**src/rtl/fetch_pkg.sv**
```systemverilog
// Shared types and constants for the instruction fetch / PC unit.
package fetch_pkg;

   typedef enum logic [1:0] {
      S_REQ   = 2'd0,
      S_WAIT  = 2'd1,
      S_OUT   = 2'd2,
      S_FAULT = 2'd3
   } fetch_state_e;

   localparam logic [31:0] INSTR_BYTES      = 32'd4;
   localparam logic [31:0] ALIGN_MASK       = INSTR_BYTES - 32'd1;
   localparam logic [31:0] RESET_PC_DEFAULT = 32'h0000_0000;

endpackage

```
**src/rtl/fetch_pc_unit_if.sv**
```systemverilog
// Instruction-memory request/response bus plus the fetch->decode handshake.
// master: the fetch unit side; slave: the memory/decode side.
interface fetch_pc_unit_if;

   logic        imem_req;
   logic [31:0] imem_addr;
   logic        imem_gnt;
   logic        imem_rvalid;
   logic [31:0] imem_rdata;
   logic [31:0] if_instr;
   logic [31:0] if_pc;
   logic        if_valid;
   logic        id_ready;

   modport master (
      output imem_req, imem_addr, if_instr, if_pc, if_valid,
      input  imem_gnt, imem_rvalid, imem_rdata, id_ready
   );

   modport slave (
      input  imem_req, imem_addr, if_instr, if_pc, if_valid,
      output imem_gnt, imem_rvalid, imem_rdata, id_ready
   );

endinterface

```
**src/rtl/fetch_pc_unit.sv**
```systemverilog
// Program counter and single-outstanding instruction fetch sequencer.
// Optional feature macro: FETCH_ALIGN_CHECK_EN -- a misaligned PC load parks
// the unit in S_FAULT (exit only by reset) and adds the misalign_fault port.
// Without it, loaded PCs are forced word aligned.
module fetch_pc_unit
   import fetch_pkg::*;
#(
   parameter logic [31:0] RESET_PC = RESET_PC_DEFAULT
) (
   input  logic              clk,
   input  logic              reset_n,
   input  logic [31:0]       next_pc,
   input  logic              flush,
   fetch_pc_unit_if.master   bus,
   output logic [31:0]       pc,
   output logic [31:0]       pc_plus4
`ifdef FETCH_ALIGN_CHECK_EN
   ,
   output logic              misalign_fault
`endif
);

   fetch_state_e r_state, w_state_nx;
   logic [31:0]  r_pc, r_instr, r_if_pc;
   logic         r_valid, r_drop;
   logic         w_load, w_capture, w_drop_set, w_drop_clr;
   logic [31:0]  w_load_pc;

`ifdef FETCH_ALIGN_CHECK_EN
   assign w_load_pc = next_pc;
`else
   assign w_load_pc = next_pc & ~ALIGN_MASK;
`endif

   assign pc            = r_pc;
   assign pc_plus4      = r_pc + INSTR_BYTES;  // wraps mod 2^32
   assign bus.imem_addr = r_pc;
   assign bus.if_instr  = r_instr;
   assign bus.if_pc     = r_if_pc;
   assign bus.if_valid  = r_valid;

   // State register
   always_ff @(posedge clk) begin
      if (!reset_n) r_state <= S_REQ;
      else          r_state <= w_state_nx;
   end

   // Next-state logic and the datapath events (PC load, capture, drop) it implies
   always_comb begin
      w_state_nx = r_state;
      w_load     = 1'b0;
      w_capture  = 1'b0;
      w_drop_set = 1'b0;
      w_drop_clr = 1'b0;
      case (r_state)
         S_REQ: begin
            // flush beats a same-cycle grant; the grant is simply not taken
            if (flush)             w_load     = 1'b1;
            else if (bus.imem_gnt) w_state_nx = S_WAIT;
         end
         S_WAIT: begin
            if (bus.imem_rvalid) begin
               if (r_drop || flush) begin
                  w_drop_clr = 1'b1;
                  w_load     = 1'b1;
                  w_state_nx = S_REQ;
               end else begin
                  w_capture  = 1'b1;
                  w_state_nx = S_OUT;
               end
            end else if (flush) begin
               // response still owed by memory: remember to discard it
               w_drop_set = 1'b1;
            end
         end
         S_OUT: begin
            if (flush || (r_valid && bus.id_ready)) begin
               w_load     = 1'b1;
               w_state_nx = S_REQ;
            end
         end
         default: ;  // S_FAULT is sticky until reset
      endcase
`ifdef FETCH_ALIGN_CHECK_EN
      if (w_load && (next_pc[1:0] != 2'b00)) w_state_nx = S_FAULT;
`endif
   end

   // Outputs decoded from the state
   always_comb begin
      bus.imem_req = (r_state == S_REQ);
`ifdef FETCH_ALIGN_CHECK_EN
      misalign_fault = (r_state == S_FAULT);
`endif
   end

   // PC, fetched instruction register and drop flag
   always_ff @(posedge clk) begin
      if (!reset_n) begin
         r_pc    <= RESET_PC;
         r_instr <= 32'h0;
         r_if_pc <= 32'h0;
         r_valid <= 1'b0;
         r_drop  <= 1'b0;
      end else begin
         if (w_load) r_pc <= w_load_pc;
         if (w_capture) begin
            r_instr <= bus.imem_rdata;
            r_if_pc <= r_pc;
            r_valid <= 1'b1;
         end else if (w_load) begin
            r_valid <= 1'b0;
         end
         if (w_drop_set)      r_drop <= 1'b1;
         else if (w_drop_clr) r_drop <= 1'b0;
      end
   end

endmodule

```
**src/flat_wrapper.sv**
```systemverilog
// flat-port wrapper written by rule: the top's interface ports become plain ports
module fetch_pc_unit_flat import fetch_pkg::*;
#(
   parameter logic [31:0] RESET_PC = RESET_PC_DEFAULT
)
  (clk, reset_n, next_pc, flush, pc, pc_plus4, bus_imem_req, bus_imem_addr, bus_if_instr, bus_if_pc, bus_if_valid, bus_imem_gnt, bus_imem_rvalid, bus_imem_rdata, bus_id_ready);
  fetch_pc_unit_if bus_i ();
  input  logic clk;
  input  logic reset_n;
  input  logic [31:0] next_pc;
  input  logic flush;
  output logic [31:0] pc;
  output logic [31:0] pc_plus4;
  output wire logic [$bits(bus_i.imem_req)-1:0] bus_imem_req;
  output wire logic [$bits(bus_i.imem_addr)-1:0] bus_imem_addr;
  output wire logic [$bits(bus_i.if_instr)-1:0] bus_if_instr;
  output wire logic [$bits(bus_i.if_pc)-1:0] bus_if_pc;
  output wire logic [$bits(bus_i.if_valid)-1:0] bus_if_valid;
  input wire logic [$bits(bus_i.imem_gnt)-1:0] bus_imem_gnt;
  input wire logic [$bits(bus_i.imem_rvalid)-1:0] bus_imem_rvalid;
  input wire logic [$bits(bus_i.imem_rdata)-1:0] bus_imem_rdata;
  input wire logic [$bits(bus_i.id_ready)-1:0] bus_id_ready;
  assign bus_imem_req = bus_i.imem_req;
  assign bus_imem_addr = bus_i.imem_addr;
  assign bus_if_instr = bus_i.if_instr;
  assign bus_if_pc = bus_i.if_pc;
  assign bus_if_valid = bus_i.if_valid;
  assign bus_i.imem_gnt = bus_imem_gnt;
  assign bus_i.imem_rvalid = bus_imem_rvalid;
  assign bus_i.imem_rdata = bus_imem_rdata;
  assign bus_i.id_ready = bus_id_ready;
  fetch_pc_unit #(.RESET_PC(RESET_PC)) u_core (.clk(clk), .reset_n(reset_n), .next_pc(next_pc), .flush(flush), .bus(bus_i), .pc(pc), .pc_plus4(pc_plus4));
endmodule
```
**config.mk**
```make
export PLATFORM = ihp-sg13g2
export DESIGN_NAME = fetch_pc_unit_flat
export DESIGN_NICKNAME = d
export VERILOG_FILES = /design/src/rtl/fetch_pkg.sv /design/src/rtl/fetch_pc_unit_if.sv /design/src/rtl/fetch_pc_unit.sv /design/src/flat_wrapper.sv
export SDC_FILE = /design/constraint.sdc
export NUM_CORES = 1
export LEC_CHECK = 0
export BUFFER_PORTS_ARGS = -buffer_cell sg13g2_buf_2
export CAP_MARGIN = 20
export CORE_MARGIN = 17
export CORE_UTILIZATION = 50
export CTS_CLUSTER_SIZE = 8
export DETAILED_ROUTE_END_ITERATION = 8
export PLACE_DENSITY = 0.91
export SETUP_SLACK_MARGIN = 0.05
export SYNTH_ARGS = -nofsm -noshare
export SYNTH_HDL_FRONTEND = slang
export SYNTH_SLANG_ARGS = --single-unit
```
**constraint.sdc**
```tcl
create_clock -name clk -period 1.5 [get_ports clk]
set_input_delay 0.3 -clock clk [delete_from_list [all_inputs] [get_ports clk]]
set_output_delay 0.3 -clock clk [all_outputs]
set_load 0.02 [all_outputs]
```
# [Word level (Yosys, flattened, before mapping)]
# Index checks and enable logic that the tools add are counted.
[word_totals] reg_bits=96 output_inout_bits=162 elab_cells=42 inputBits=70
[classes] n_mux=21 add_sub_neg=1 eq_ne=6 reduce_logical=8
[op_table] op="$add A32 B3 Y32 const B" n=1
[op_table] op="$mux W1" n=14
[op_table] op="$mux W2" n=5
[op_table] op="$pmux W2 S3" n=1
[op_table] op="$reduce_and A5 Y1" n=1
[op_table] op="$ne A2 B1 Y1 const B" n=2
[op_table] op="$ne A2 B2 Y1 const B" n=2
[op_table] op="$reduce_bool A2 Y1" n=2
[op_table] op="$pmux W1 S3" n=1
[op_table] op="$reduce_bool A3 Y1" n=1
[op_table] op="$eq A2 B1 Y1 const B" n=1
[op_table] op="$eq A2 B2 Y1 const B" n=1
[op_table] op="$logic_not A2 Y1" n=1
[op_table] op="$logic_or A1 B1 Y1" n=2
[op_table] op="$logic_and A1 B1 Y1" n=1

# [Logic depth before layout (Yosys ltp)]
# Gate-level depths: netlist (run 1).
[logic_depth] depth_word=6 depth_mapped=8 mapped_depth_nobuf=4

# [Worst setup path before layout (run 1)]
# No wires, ideal clock.
[synth_timing] kind="register -> output" from="register u_core.r_pc[3], in the netlist u_core.bus.imem_addr[3]" to="output port pc_plus4[21]" path_stages_with_launch=8 t_required_ps=1200 n_path_buf=3 path_slack_ps=-59 t_arrival_ps=1259 cell_sequence="dfrbpq_1 -> buf_8 -> nand4_1 -> buf_4 -> nor4_2 -> buf_8 -> nand3_1 -> xnor2_1"
[synth_via] elab_chain_len=1
[synth_lines] item="from (decl)" line="fetch_pc_unit.sv:24" rtl="logic [31:0] r_pc, r_instr, r_if_pc;"
[synth_lines] item="from (signal assigned)" line="fetch_pc_unit.sv:106" rtl="if (w_load) r_pc <= w_load_pc;"
[synth_lines] item="$add A32 B3 Y32" line="fetch_pc_unit.sv:36" rtl="assign pc_plus4 = r_pc + INSTR_BYTES;"
[synth_lines] item="to (decl)" line="flat_wrapper.sv:13" rtl="output logic [31:0] pc_plus4;"
# No other way between the ends.

# [Worst setup path after layout (run 1)]
[layout_timing] from="register u_core.r_pc[2], in the netlist u_core.bus.imem_addr[2]" to="output port pc_plus4[25]"
# Same word-level chain as after synthesis.

==> flow_summary_export.csv, run 1 <==
group,metric,value,unit
run_status,status,"complete, but fails checks",
run_status,violations,"fanout limit, setup timing",
detailed_routing,ant_nets,0,
timing,rsz0062_at_grt,"true",
setup_path,cpPeakStageDelay,0.19,ns
logic_synthesis,synth_comb_area_leader,"simple AND/OR/NAND/NOR gates",
hold_path,hp-class,"in -> reg",
timing,fin_crit_sh,1.235,
global_routing,grt_max_degree,17,
global_routing,overflow,0,
timing,finalWorstSetupSlack,-0.3526,ns
setup_path,crit_slowest_cell,"dfrbpq_2",
placement,place_hpwl,18.53,mm
global_routing,antenna_found_initial,0,
timing,relSlewSlack,0.9224,
run,maxCapViolations,0,
logic_synthesis,synth-compound-area-share,0.1322,
timing,setup-violations-final,26,
setup_path,r2r-end,"u_core.bus.if_pc[31]$_SDFFE_PN0P_",
logic_synthesis,syn_inst,558,
die,io-pin-count,232,
logic_synthesis,synthFlopType,"dfrbpq_1",
logic_synthesis,netlist_area,8965,sq um
setup_path,path_cells,"nand4_1 > nor4_2 > buf_8 > buf_8 > nand4_1 > xnor2_1 > buf_2",
placement,dp_slack,-0.05456,ns
die,start_util,0.5227,
logic_synthesis,synthXorXnorAreaFrac,0.04695,
die,die_height,167.9,um
clocking,cts_num_sinks,96,
global_routing,grt_use_total,0.1057,
logic_synthesis,yosysSeqAreaShare,0.5246,
timing,drv_slew,0,
finish,antenna_cells,0,
die,die_area,28190,sq um
detailed_routing,first_pass_iters,5,
hold_path,worstHoldStart,"reset_n",
logic_synthesis,yosys.area_share.simple,0.2024,
clocking,htree_num_levels,4,
timing,drv_fanout,1,
clocking,root_buffer,"buf_4",
global_routing,grt_pass1_vias,4861,
pwr,power,5.761,mW
die,die_w,167.9,um
pwr,power_leakage,374.7,nW
clocking,clkLatencyLatePin,0.33,ns
detailed_routing,drc,0,
logic_synthesis,avgSynthCellArea,16.07,sq um
timing,worst_pin_slew,0.1946,ns
finish,postLayoutCellArea,12400,sq um
setup_path,required,1.20,ns
die,num_rows,34,
setup_path,crit_path_start_kind,"flip-flop",
setup_path,crit_fanout,8,
setup_path,crit_path_end_kind,"output port",
finish,nets,985,
finish,drive_gt1_frac,0.3020,
die,design.core.area,17150,sq um
timing,fin_skew,0.004255,ns
hold_path,holdPathEnd,"u_core.r_drop$_SDFFE_PN0P_",
clocking,cts_tree,"done",
detailed_routing,via_per_inst,5.249,
logic_synthesis,synth.distinct_cells,27,
timing,hold_viol_final,0,
timing,fin_crit,1.853,ns
setup_path,worstPathArrival,1.55,ns
timing,max_freq,0.5398,GHz
finish,layout_common_cells,"237 x buf_2, 97 x a21oi_1, 96 x tiehi",
clocking,clk_pin_slew,0.04,ns
pwr,pwr_density_cell,464.4,nW/um^2
placement,routabilityCongestion,0.5628,
die,nWellTaps,0,
detailed_routing,drt-wirelength-per-cell,24.56,um
detailed_routing,vias,4866,
setup_path,reg2reg_slack,0.17,ns
finish,layout_commonest_cell,"buf_2",
clocking,cts_buffer_depth,2,
placement,dp.cells,890,
setup_path,crit_type,"reg -> out",
placement,placed_cell_area,11740,sq um
global_routing,grt_pass1_wl,34.06,mm
clocking,cts_buffers,17,
logic_synthesis,synth_seq_cells,96,
setup_path,r2r_cells,8,
placement,port_buffers,221,
detailed_routing,drt-total-wl,22.77,mm
logic_synthesis,muxShareOfSynthArea,0,
pwr,vdd_drop_max,6.397,mV
finish,area_growth,38.35,%
detailed_routing,drt_iter0_drc,321,
hold_path,min_path_cells,2,
finish,finalNonFillerCells,927,
setup_path,worstReg2RegStart,"u_core.r_state[1]$_SDFFE_PN0P_",
logic_synthesis,ys_warn_count,1,
## registers in the layout, summed over array words and instances, names as in the netlist
name                  cells
u_core.bus.imem_addr     30
u_core.bus.if_instr      32
u_core.r_state            2
u_core.bus.if_pc         30
u_core.r_drop             1
u_core.bus.if_valid       1
## synth_stat cells (6+ instances only)
master / number / share of area
a21oi_1: 97 / 0.098
buf_1: 71 / 0.057
buf_2: 9 / 0.0091
buf_8: 8 / 0.021
dfrbpq_1: 96 / 0.52
nand2_1: 69 / 0.056
nand2b_1: 64 / 0.065
nand3_1: 40 / 0.040
nand4_1: 11 / 0.013
o21ai_1: 31 / 0.031
xnor2_1: 23 / 0.037
xor2_1: 6 / 0.0097
## through the flow
stage               setup TNS (ns)    util  hold WS [ns]
floorplan                        0       -        0.3205
global placement                 0  0.6839        0.2898
detailed placement         -0.5856  0.6847        0.2954
CTS                         -4.038  0.7188        0.1226
global route                -8.088  0.7232        0.1069
finish                      -5.022  0.7232        0.1351
## repair_timing
item | CTS | global route
hold buffers | 0 | 0
endpoints found under the setup margin | 26 | 35
setup buffers | 3 | 4
pin swaps | 5 | 7
cloned | 0 | 0
gates resized for setup | 13 | 13
## area by class of cell
class,instances,area (sq um)
Clock buffer,31,493.5
Fill cell,809,4746
Inverter,5,27.22
Multi-Input combinational cell,366,3460
Sequential cell,96,4710
Tie cell,104,754.8
Timing Repair Buffer,325,2957
## where the power goes
part	internal (mW)	switching, mW
clock	0.908	0.650
sequential	3.55	0.0302
combinational	0.236	0.386
total	4.69	1.07
## metal layers
layer,up-vias,routed length (um),GRT usage
Metal1,2520,-,-
Metal2,2209,12720,0.2872
Metal3,135,9151,0.1507
Metal4,2,888,0.001450
Metal5,-,10,0
## worst max-delay path by stage
| stage | start | to | slack (ns) | cells past startpoint |
|---|---|---|---|---|
| floorplan | u_core.bus.imem_addr[8]$_SDFFE_PN0P_ | pc_plus4[21] | 0.01 | 6 |
| global placement | u_core.bus.imem_addr[11]$_SDFFE_PN0P_ | pc_plus4[21] | 0.06 | 7 |
| detailed placement | bus_imem_rvalid | u_core.bus.if_pc[27]$_SDFFE_PN0P_ | -0.05 | 8 |
| CTS | u_core.bus.imem_addr[2]$_SDFFE_PN0P_ | pc_plus4[25] | -0.25 | 7 |
| global route | u_core.bus.imem_addr[4]$_SDFFE_PN0P_ | pc_plus4[25] | -0.46 | 7 |
| finish | u_core.bus.imem_addr[2]$_SDFFE_PN0P_ | pc_plus4[25] | -0.35 | 7 |
## kinds of logic after synthesis
logic type                after synthesis
AOI/OAI and AO/OA                     130
xor gates and xnor gates               29
buffers and inverters                  94
DFF                                    96
other                                   2
and+or+nand+nor                       207
## worst max-delay path: cells and delay by family (launching register included)
family                 cells  cell delay [ns]
AND/OR/NAND/NOR            3             0.54
buffers and inverters      3             0.34
flip-flops                 1             0.19
XOR/XNOR                   1             0.16
Power figures use the tool's default switching activity.
==> run 2, diff against run 1 <==
--- a/config.mk
+++ b/config.mk
@@ -8,10 +8,10 @@
 export BUFFER_PORTS_ARGS = -buffer_cell sg13g2_buf_2
 export CAP_MARGIN = 20
 export CORE_MARGIN = 17
-export CORE_UTILIZATION = 50
+export CORE_UTILIZATION = 40
 export CTS_CLUSTER_SIZE = 8
 export DETAILED_ROUTE_END_ITERATION = 8
-export PLACE_DENSITY = 0.91
+export PLACE_DENSITY = 0.76
 export SETUP_SLACK_MARGIN = 0.05
 export SYNTH_ARGS = -nofsm -noshare
 export SYNTH_HDL_FRONTEND = slang
==> flow_summary_export.csv, run 2 (synthesis gave the netlist of run 1 again) <==
group,metric,value,unit
run_status,status,"complete, but fails checks",
run_status,violations,"fanout limit, setup timing",
timing,finalWorstSetupSlack,-0.1796,ns
placement,routabilityCongestion,0.5466,
placement,dp_slack,0.0004543,ns
finish,area_growth,41.57,%
setup_path,crit_path_end_kind,"output port",
global_routing,busiest_layer,"Metal2",
die,die_area,33750,sq um
run,maxCapViolations,0,
timing,drv_slew,0,
global_routing,metal4_usage,0.004518,
timing,drv_fanout,1,
setup_path,r2r_cells,8,
clocking,cts_tree,"done",
finish,fill_cells,1239,
detailed_routing,drt-wirelength-per-cell,24.58,um
detailed_routing,via_per_inst,5.036,
finish,multi_input_area,3449,sq um
placement,port_buffers,221,
setup_path,path_buf_inv,3,
detailed_routing,ant_nets,0,
finish,layout_commonest_cell,"buf_2",
die,design.core.area,22010,sq um
setup_path,required,1.20,ns
clocking,cts_num_sinks,96,
pwr,vdd_drop_max,12.31,mV
clocking,cts_buffers,17,
die,num_rows,39,
hold_path,hp-class,"in -> reg",
clocking,htree_num_levels,4,
clocking,root_buffer,"buf_8",
detailed_routing,drt-total-wl,22.71,mm
timing,fin_crit,1.680,ns
finish,finalNonFillerCells,924,
die,nWellTaps,0,
timing,fin_crit_sh,1.120,
clocking,clkLatencyLatePin,0.29,ns
finish,layout_common_cells,"239 x buf_2, 97 x a21oi_1, 96 x tiehi",
setup_path,cp_top_family,"simple AND/OR/NAND/NOR gates",
global_routing,grt_use_total,0.08803,
detailed_routing,drt_iter0_drc,193,
placement,placed_cell_area,11700,sq um
die,io-pin-count,232,
clocking,ctsHoldBuffers,0,
setup_path,path_cells,"nand4_1 > nor4_2 > buf_8 > buf_8 > nand4_1 > xnor2_1 > buf_2",
timing,max_freq,0.5954,GHz
timing,relSlewSlack,0.8829,
detailed_routing,vias,4653,
global_routing,overflow,0,
pwr,power_leakage,653.7,nW
timing,setup-violations-final,24,
global_routing,grt_util_metal2,0.2230,
clocking,clk_pin_slew,0.03,ns
hold_path,min_path_cells,2,
global_routing,grt_pass1_wl,33.63,mm
timing,whs,0.1695,ns
global_routing,grt_pass1_vias,4844,
timing,worst_pin_slew,0.2935,ns
setup_path,crit_fanout,7,
global_routing,grt_max_degree,17,
die,die_w,183.7,um
global_routing,antenna_found_initial,0,
setup_path,crit_path_start_kind,"flip-flop",
detailed_routing,drc,0,
setup_path,worstPathArrival,1.38,ns
clocking,cts_buffer_depth,2,
finish,nets,981,
timing,fin_skew,0.006809,ns
finish,antenna_cells,0,
pwr,power,6.719,mW
finish,regArea,4710,sq um
finish,postLayoutCellArea,12690,sq um
setup_path,crit_slowest_cell,"nor4_2",
finish,fin_util,0.5767,
setup_path,cp_num_cells,7,
die,die_height,183.7,um
timing,tns,-2.854,ns
finish,drive_gt1_frac,0.2987,
finish,largest_reg_flops,32,
timing,rsz0062_at_grt,"true",
setup_path,crit_type,"reg -> out",
pwr,pwr_density_cell,529.4,nW/um^2
die,start_util,0.4074,
timing,hold_viol_final,0,
placement,place_hpwl,18.14,mm
detailed_routing,first_pass_iters,4,
setup_path,cpPeakStageDelay,0.19,ns
global_routing,gr-usage-metal3,0.1350,
placement,dp.cells,886,
-- run 2: report_power, final --
group | total [mW] | switching (mW) | internal, mW
sequential | 3.59 | 0.0296 | 3.56
clock | 2.52 | 0.808 | 1.71
combinational | 0.617 | 0.382 | 0.236
total | 6.72 | 1.22 | 5.50
-- run 2: timing repair --
action / CTS / global route
setup endpoints to repair: 25 / 29
pin swaps: 7 / 2
setup buffers: 6 / 2
resized for setup: 7 / 8
-- run 2: path summary, 6_finish.rpt --
| kind | from | end | slack, ns |
|---|---|---|---|
| worst min-delay path | reset_n | u_core.r_drop$_SDFFE_PN0P_ | 0.17 |
| worst min register to register | u_core.bus.if_instr[11]$_SDFFE_PN0P_ | u_core.bus.if_instr[11]$_SDFFE_PN0P_ | 0.30 |
| worst max-delay path | u_core.bus.imem_addr[11]$_SDFFE_PN0P_ | pc_plus4[30] | -0.18 |
| worst max register to register | u_core.r_state[0]$_SDFFE_PN0P_ | u_core.bus.if_pc[8]$_SDFFE_PN0P_ | 0.20 |
-- run 2: layout make-up --
cell class                      instances  area share
Timing Repair Buffer                  321      0.2279
Sequential cell                        96      0.3711
Inverter                                5    0.002144
Multi-Input combinational cell        366      0.2718
Clock buffer                           32     0.06762
Tie cell                              104     0.05947
-- run 2: worst register-to-register path, stage by stage, from the launching register on --
cell and delay, ns:
dfrbpq_1 0.26, nand3b_1 0.15, nor3_2 0.12, buf_2 0.16
buf_8 0.11, buf_2 0.08, buf_1 0.14, nand2b_1 0.10
a21oi_1 0.06
-- run 2: layer usage --
| metal | routed length (um) | vias to the layer above | share of wire |
|---|---|---|---|
| Metal4 | 545 | 0 | 0.024 |
| Metal1 | - | 2507 | - |
| Metal3 | 9509 | 61 | 0.42 |
| Metal2 | 12660 | 2085 | 0.56 |
| Metal5 | 0 | - | 0 |
==> run 3, diff against run 2 <==
--- a/config.mk
+++ b/config.mk
@@ -13,6 +13,7 @@
 export DETAILED_ROUTE_END_ITERATION = 8
 export PLACE_DENSITY = 0.76
 export SETUP_SLACK_MARGIN = 0.05
+export SKIP_CTS_REPAIR_TIMING = 1
 export SYNTH_ARGS = -nofsm -noshare
 export SYNTH_HDL_FRONTEND = slang
 export SYNTH_SLANG_ARGS = --single-unit
==> flow_summary_export.csv, run 3 (synthesis gave the netlist of run 1 again) <==
group,metric,value,unit
clocking,cts_buffers,17,
detailed_routing,drt-wirelength-per-cell,24.47,um
timing,drv_slew,0,
finish,fin_util,0.5747,
timing,relSlewSlack,0.8832,
detailed_routing,metal4_length,719,um
setup_path,crit_type,"reg -> out",
global_routing,overflow,0,
pwr,combPwrFrac,0.091,
pwr,swShare,0.1817,
finish,regArea,4710,sq um
die,io-pin-count,232,
detailed_routing,drc,0,
clocking,cts_num_sinks,96,
pwr,vdd_drop_max,12.33,mV
die,num_rows,39,
die,design.core.area,22010,sq um
timing,setup-violations-final,22,
clocking,clkLatencyLatePin,0.29,ns
placement,place_hpwl,18.14,mm
setup_path,r2r-end,"u_core.bus.if_pc[8]$_SDFFE_PN0P_",
pwr,power_leakage,655.8,nW
setup_path,critPathLaunch,"u_core.bus.imem_addr[10]$_SDFFE_PN0P_",
finish,multi_input_area,3446,sq um
hold_path,hp-class,"in -> reg",
finish,largest_reg_flops,32,
die,die_area,33750,sq um
clocking,htree_num_levels,4,
run,maxCapViolations,0,
timing,finalWorstSetupSlack,-0.2046,ns
pwr,pwr-share-seq,0.534,
pwr,clockPowerShare,0.375,
clocking,root_buffer,"buf_8",
placement,routabilityCongestion,0.5466,
finish,antenna_cells,0,
finish,layout_commonest_cell,"buf_2",
setup_path,required,1.20,ns
die,die_height,183.7,um
timing,worst_pin_slew,0.2928,ns
finish,area_growth,41.06,%
finish,layout_common_cells,"241 x buf_2, 97 x a21oi_1, 96 x tiehi",
timing,fin_crit,1.705,ns
clocking,cts_tree,"done",
global_routing,antenna_found_initial,0,
setup_path,crit_path_end_kind,"output port",
setup_path,crit_path_start_kind,"flip-flop",
pwr,p_int,5.498,mW
finish,fill_cells,1243,
timing,rsz0062_at_grt,"true",
pwr,pwr_density_cell,531.4,nW/um^2
pwr,p_sw,1.221,mW
detailed_routing,drt_iter0_drc,210,
placement,port_buffers,221,
finish,nets,978,
global_routing,grt_use_total,0.08756,
setup_path,crit_fanout,7,
setup_path,worstReg2RegStart,"u_core.r_state[0]$_SDFFE_PN0P_",
timing,fin_skew,0.006776,ns
detailed_routing,metal2_length,12.34,mm
die,die_w,183.7,um
timing,hold_viol_final,0,
timing,drv_fanout,1,
detailed_routing,drt-total-wl,22.54,mm
detailed_routing,ant_nets,0,
run_status,violations,"fanout limit, setup timing",
clocking,cts_buffer_depth,2,
setup_path,r2r_cells,8,
detailed_routing,via_per_inst,5.048,
detailed_routing,vias,4649,
finish,postLayoutCellArea,12650,sq um
detailed_routing,dr_wl_metal3,9.478,mm
pwr,power,6.720,mW
setup_path,reg2reg_slack,0.20,ns
clocking,clk_pin_slew,0.03,ns
setup_path,crit_end,"pc_plus4[21]",
global_routing,grt_max_degree,17,
timing,fin_crit_sh,1.136,
finish,drive_gt1_frac,0.2986,
global_routing,grt_pass1_vias,4820,
placement,placed_cell_area,11700,sq um
timing,max_freq,0.5867,GHz
die,nWellTaps,0,
setup_path,worstPathArrival,1.40,ns
die,start_util,0.4074,
run_status,status,"complete, but fails checks",
global_routing,grt_pass1_wl,33.42,mm
detailed_routing,first_pass_iters,4,
[run 3: layout make-up]
cell class,count,area share
timing repair buffer,318,0.2254
inverter,5,0.002152
multi-input combinational,366,0.2725
tie,104,0.05968
clock buffer,32,0.06786
sequential,96,0.3725
[run 3: power groups by stage]
stage	sequential, mW	combinational, mW	clock [mW]
2_1_floorplan	3.67	0.306	0
3_3_place_gp	3.62	0.604	0
3_5_place_dp	3.62	0.612	0
4_1_cts	3.59	0.614	2.57
5_1_grt	3.59	0.672	2.67
6_report	3.59	0.614	2.52
[run 3: worst min-delay path by stage]
stage,startpoint,endpoint,cells past startpoint
after floorplan,u_core.r_state[1]$_SDFFE_PN0P_,u_core.r_state[1]$_SDFFE_PN0P_,2
after global placement,u_core.bus.if_instr[11]$_SDFFE_PN0P_,u_core.bus.if_instr[11]$_SDFFE_PN0P_,2
after detailed placement,u_core.bus.if_instr[11]$_SDFFE_PN0P_,u_core.bus.if_instr[11]$_SDFFE_PN0P_,2
after CTS,bus_imem_rdata[17],u_core.bus.if_instr[17]$_SDFFE_PN0P_,3
after global routing,bus_imem_rdata[20],u_core.bus.if_instr[20]$_SDFFE_PN0P_,3
final,bus_imem_rdata[20],u_core.bus.if_instr[20]$_SDFFE_PN0P_,3
[run 3: metal layers]
layer	track usage	vias up	part of all wire
Metal1	-	2505	-
Metal2	0.2224	2076	0.55
Metal3	0.1337	68	0.42
Metal4	0.004518	0	0.032
Metal5	0	-	0
[run 3: metrics by stage]
| step | worst slack, ns | hold slack (ns) | instances | TNS (ns) |
|---|---|---|---|---|
| after floorplan | 0.01066 | 0.3205 | 660 | 0 |
| after global placement | 0.04194 | 0.2879 | 885 | 0 |
| after detailed placement | 0.0004543 | 0.2925 | 886 | 0 |
| after CTS | -0.3275 | 0.1554 | 918 | -4.856 |
| after global routing | -0.3122 | 0.1484 | 921 | -5.211 |
| final | -0.2046 | 0.1713 | 921 | -2.652 |
[run 3: critical path, cell delays in order, from the launching register on]
cell and delay [ns]:
dfrbpq_1 0.18, nand4_1 0.16, nor4_2 0.20, buf_8 0.13, buf_8 0.07, buf_1 0.07, nand3_1 0.09, xnor2_1 0.12
buf_2 0.10
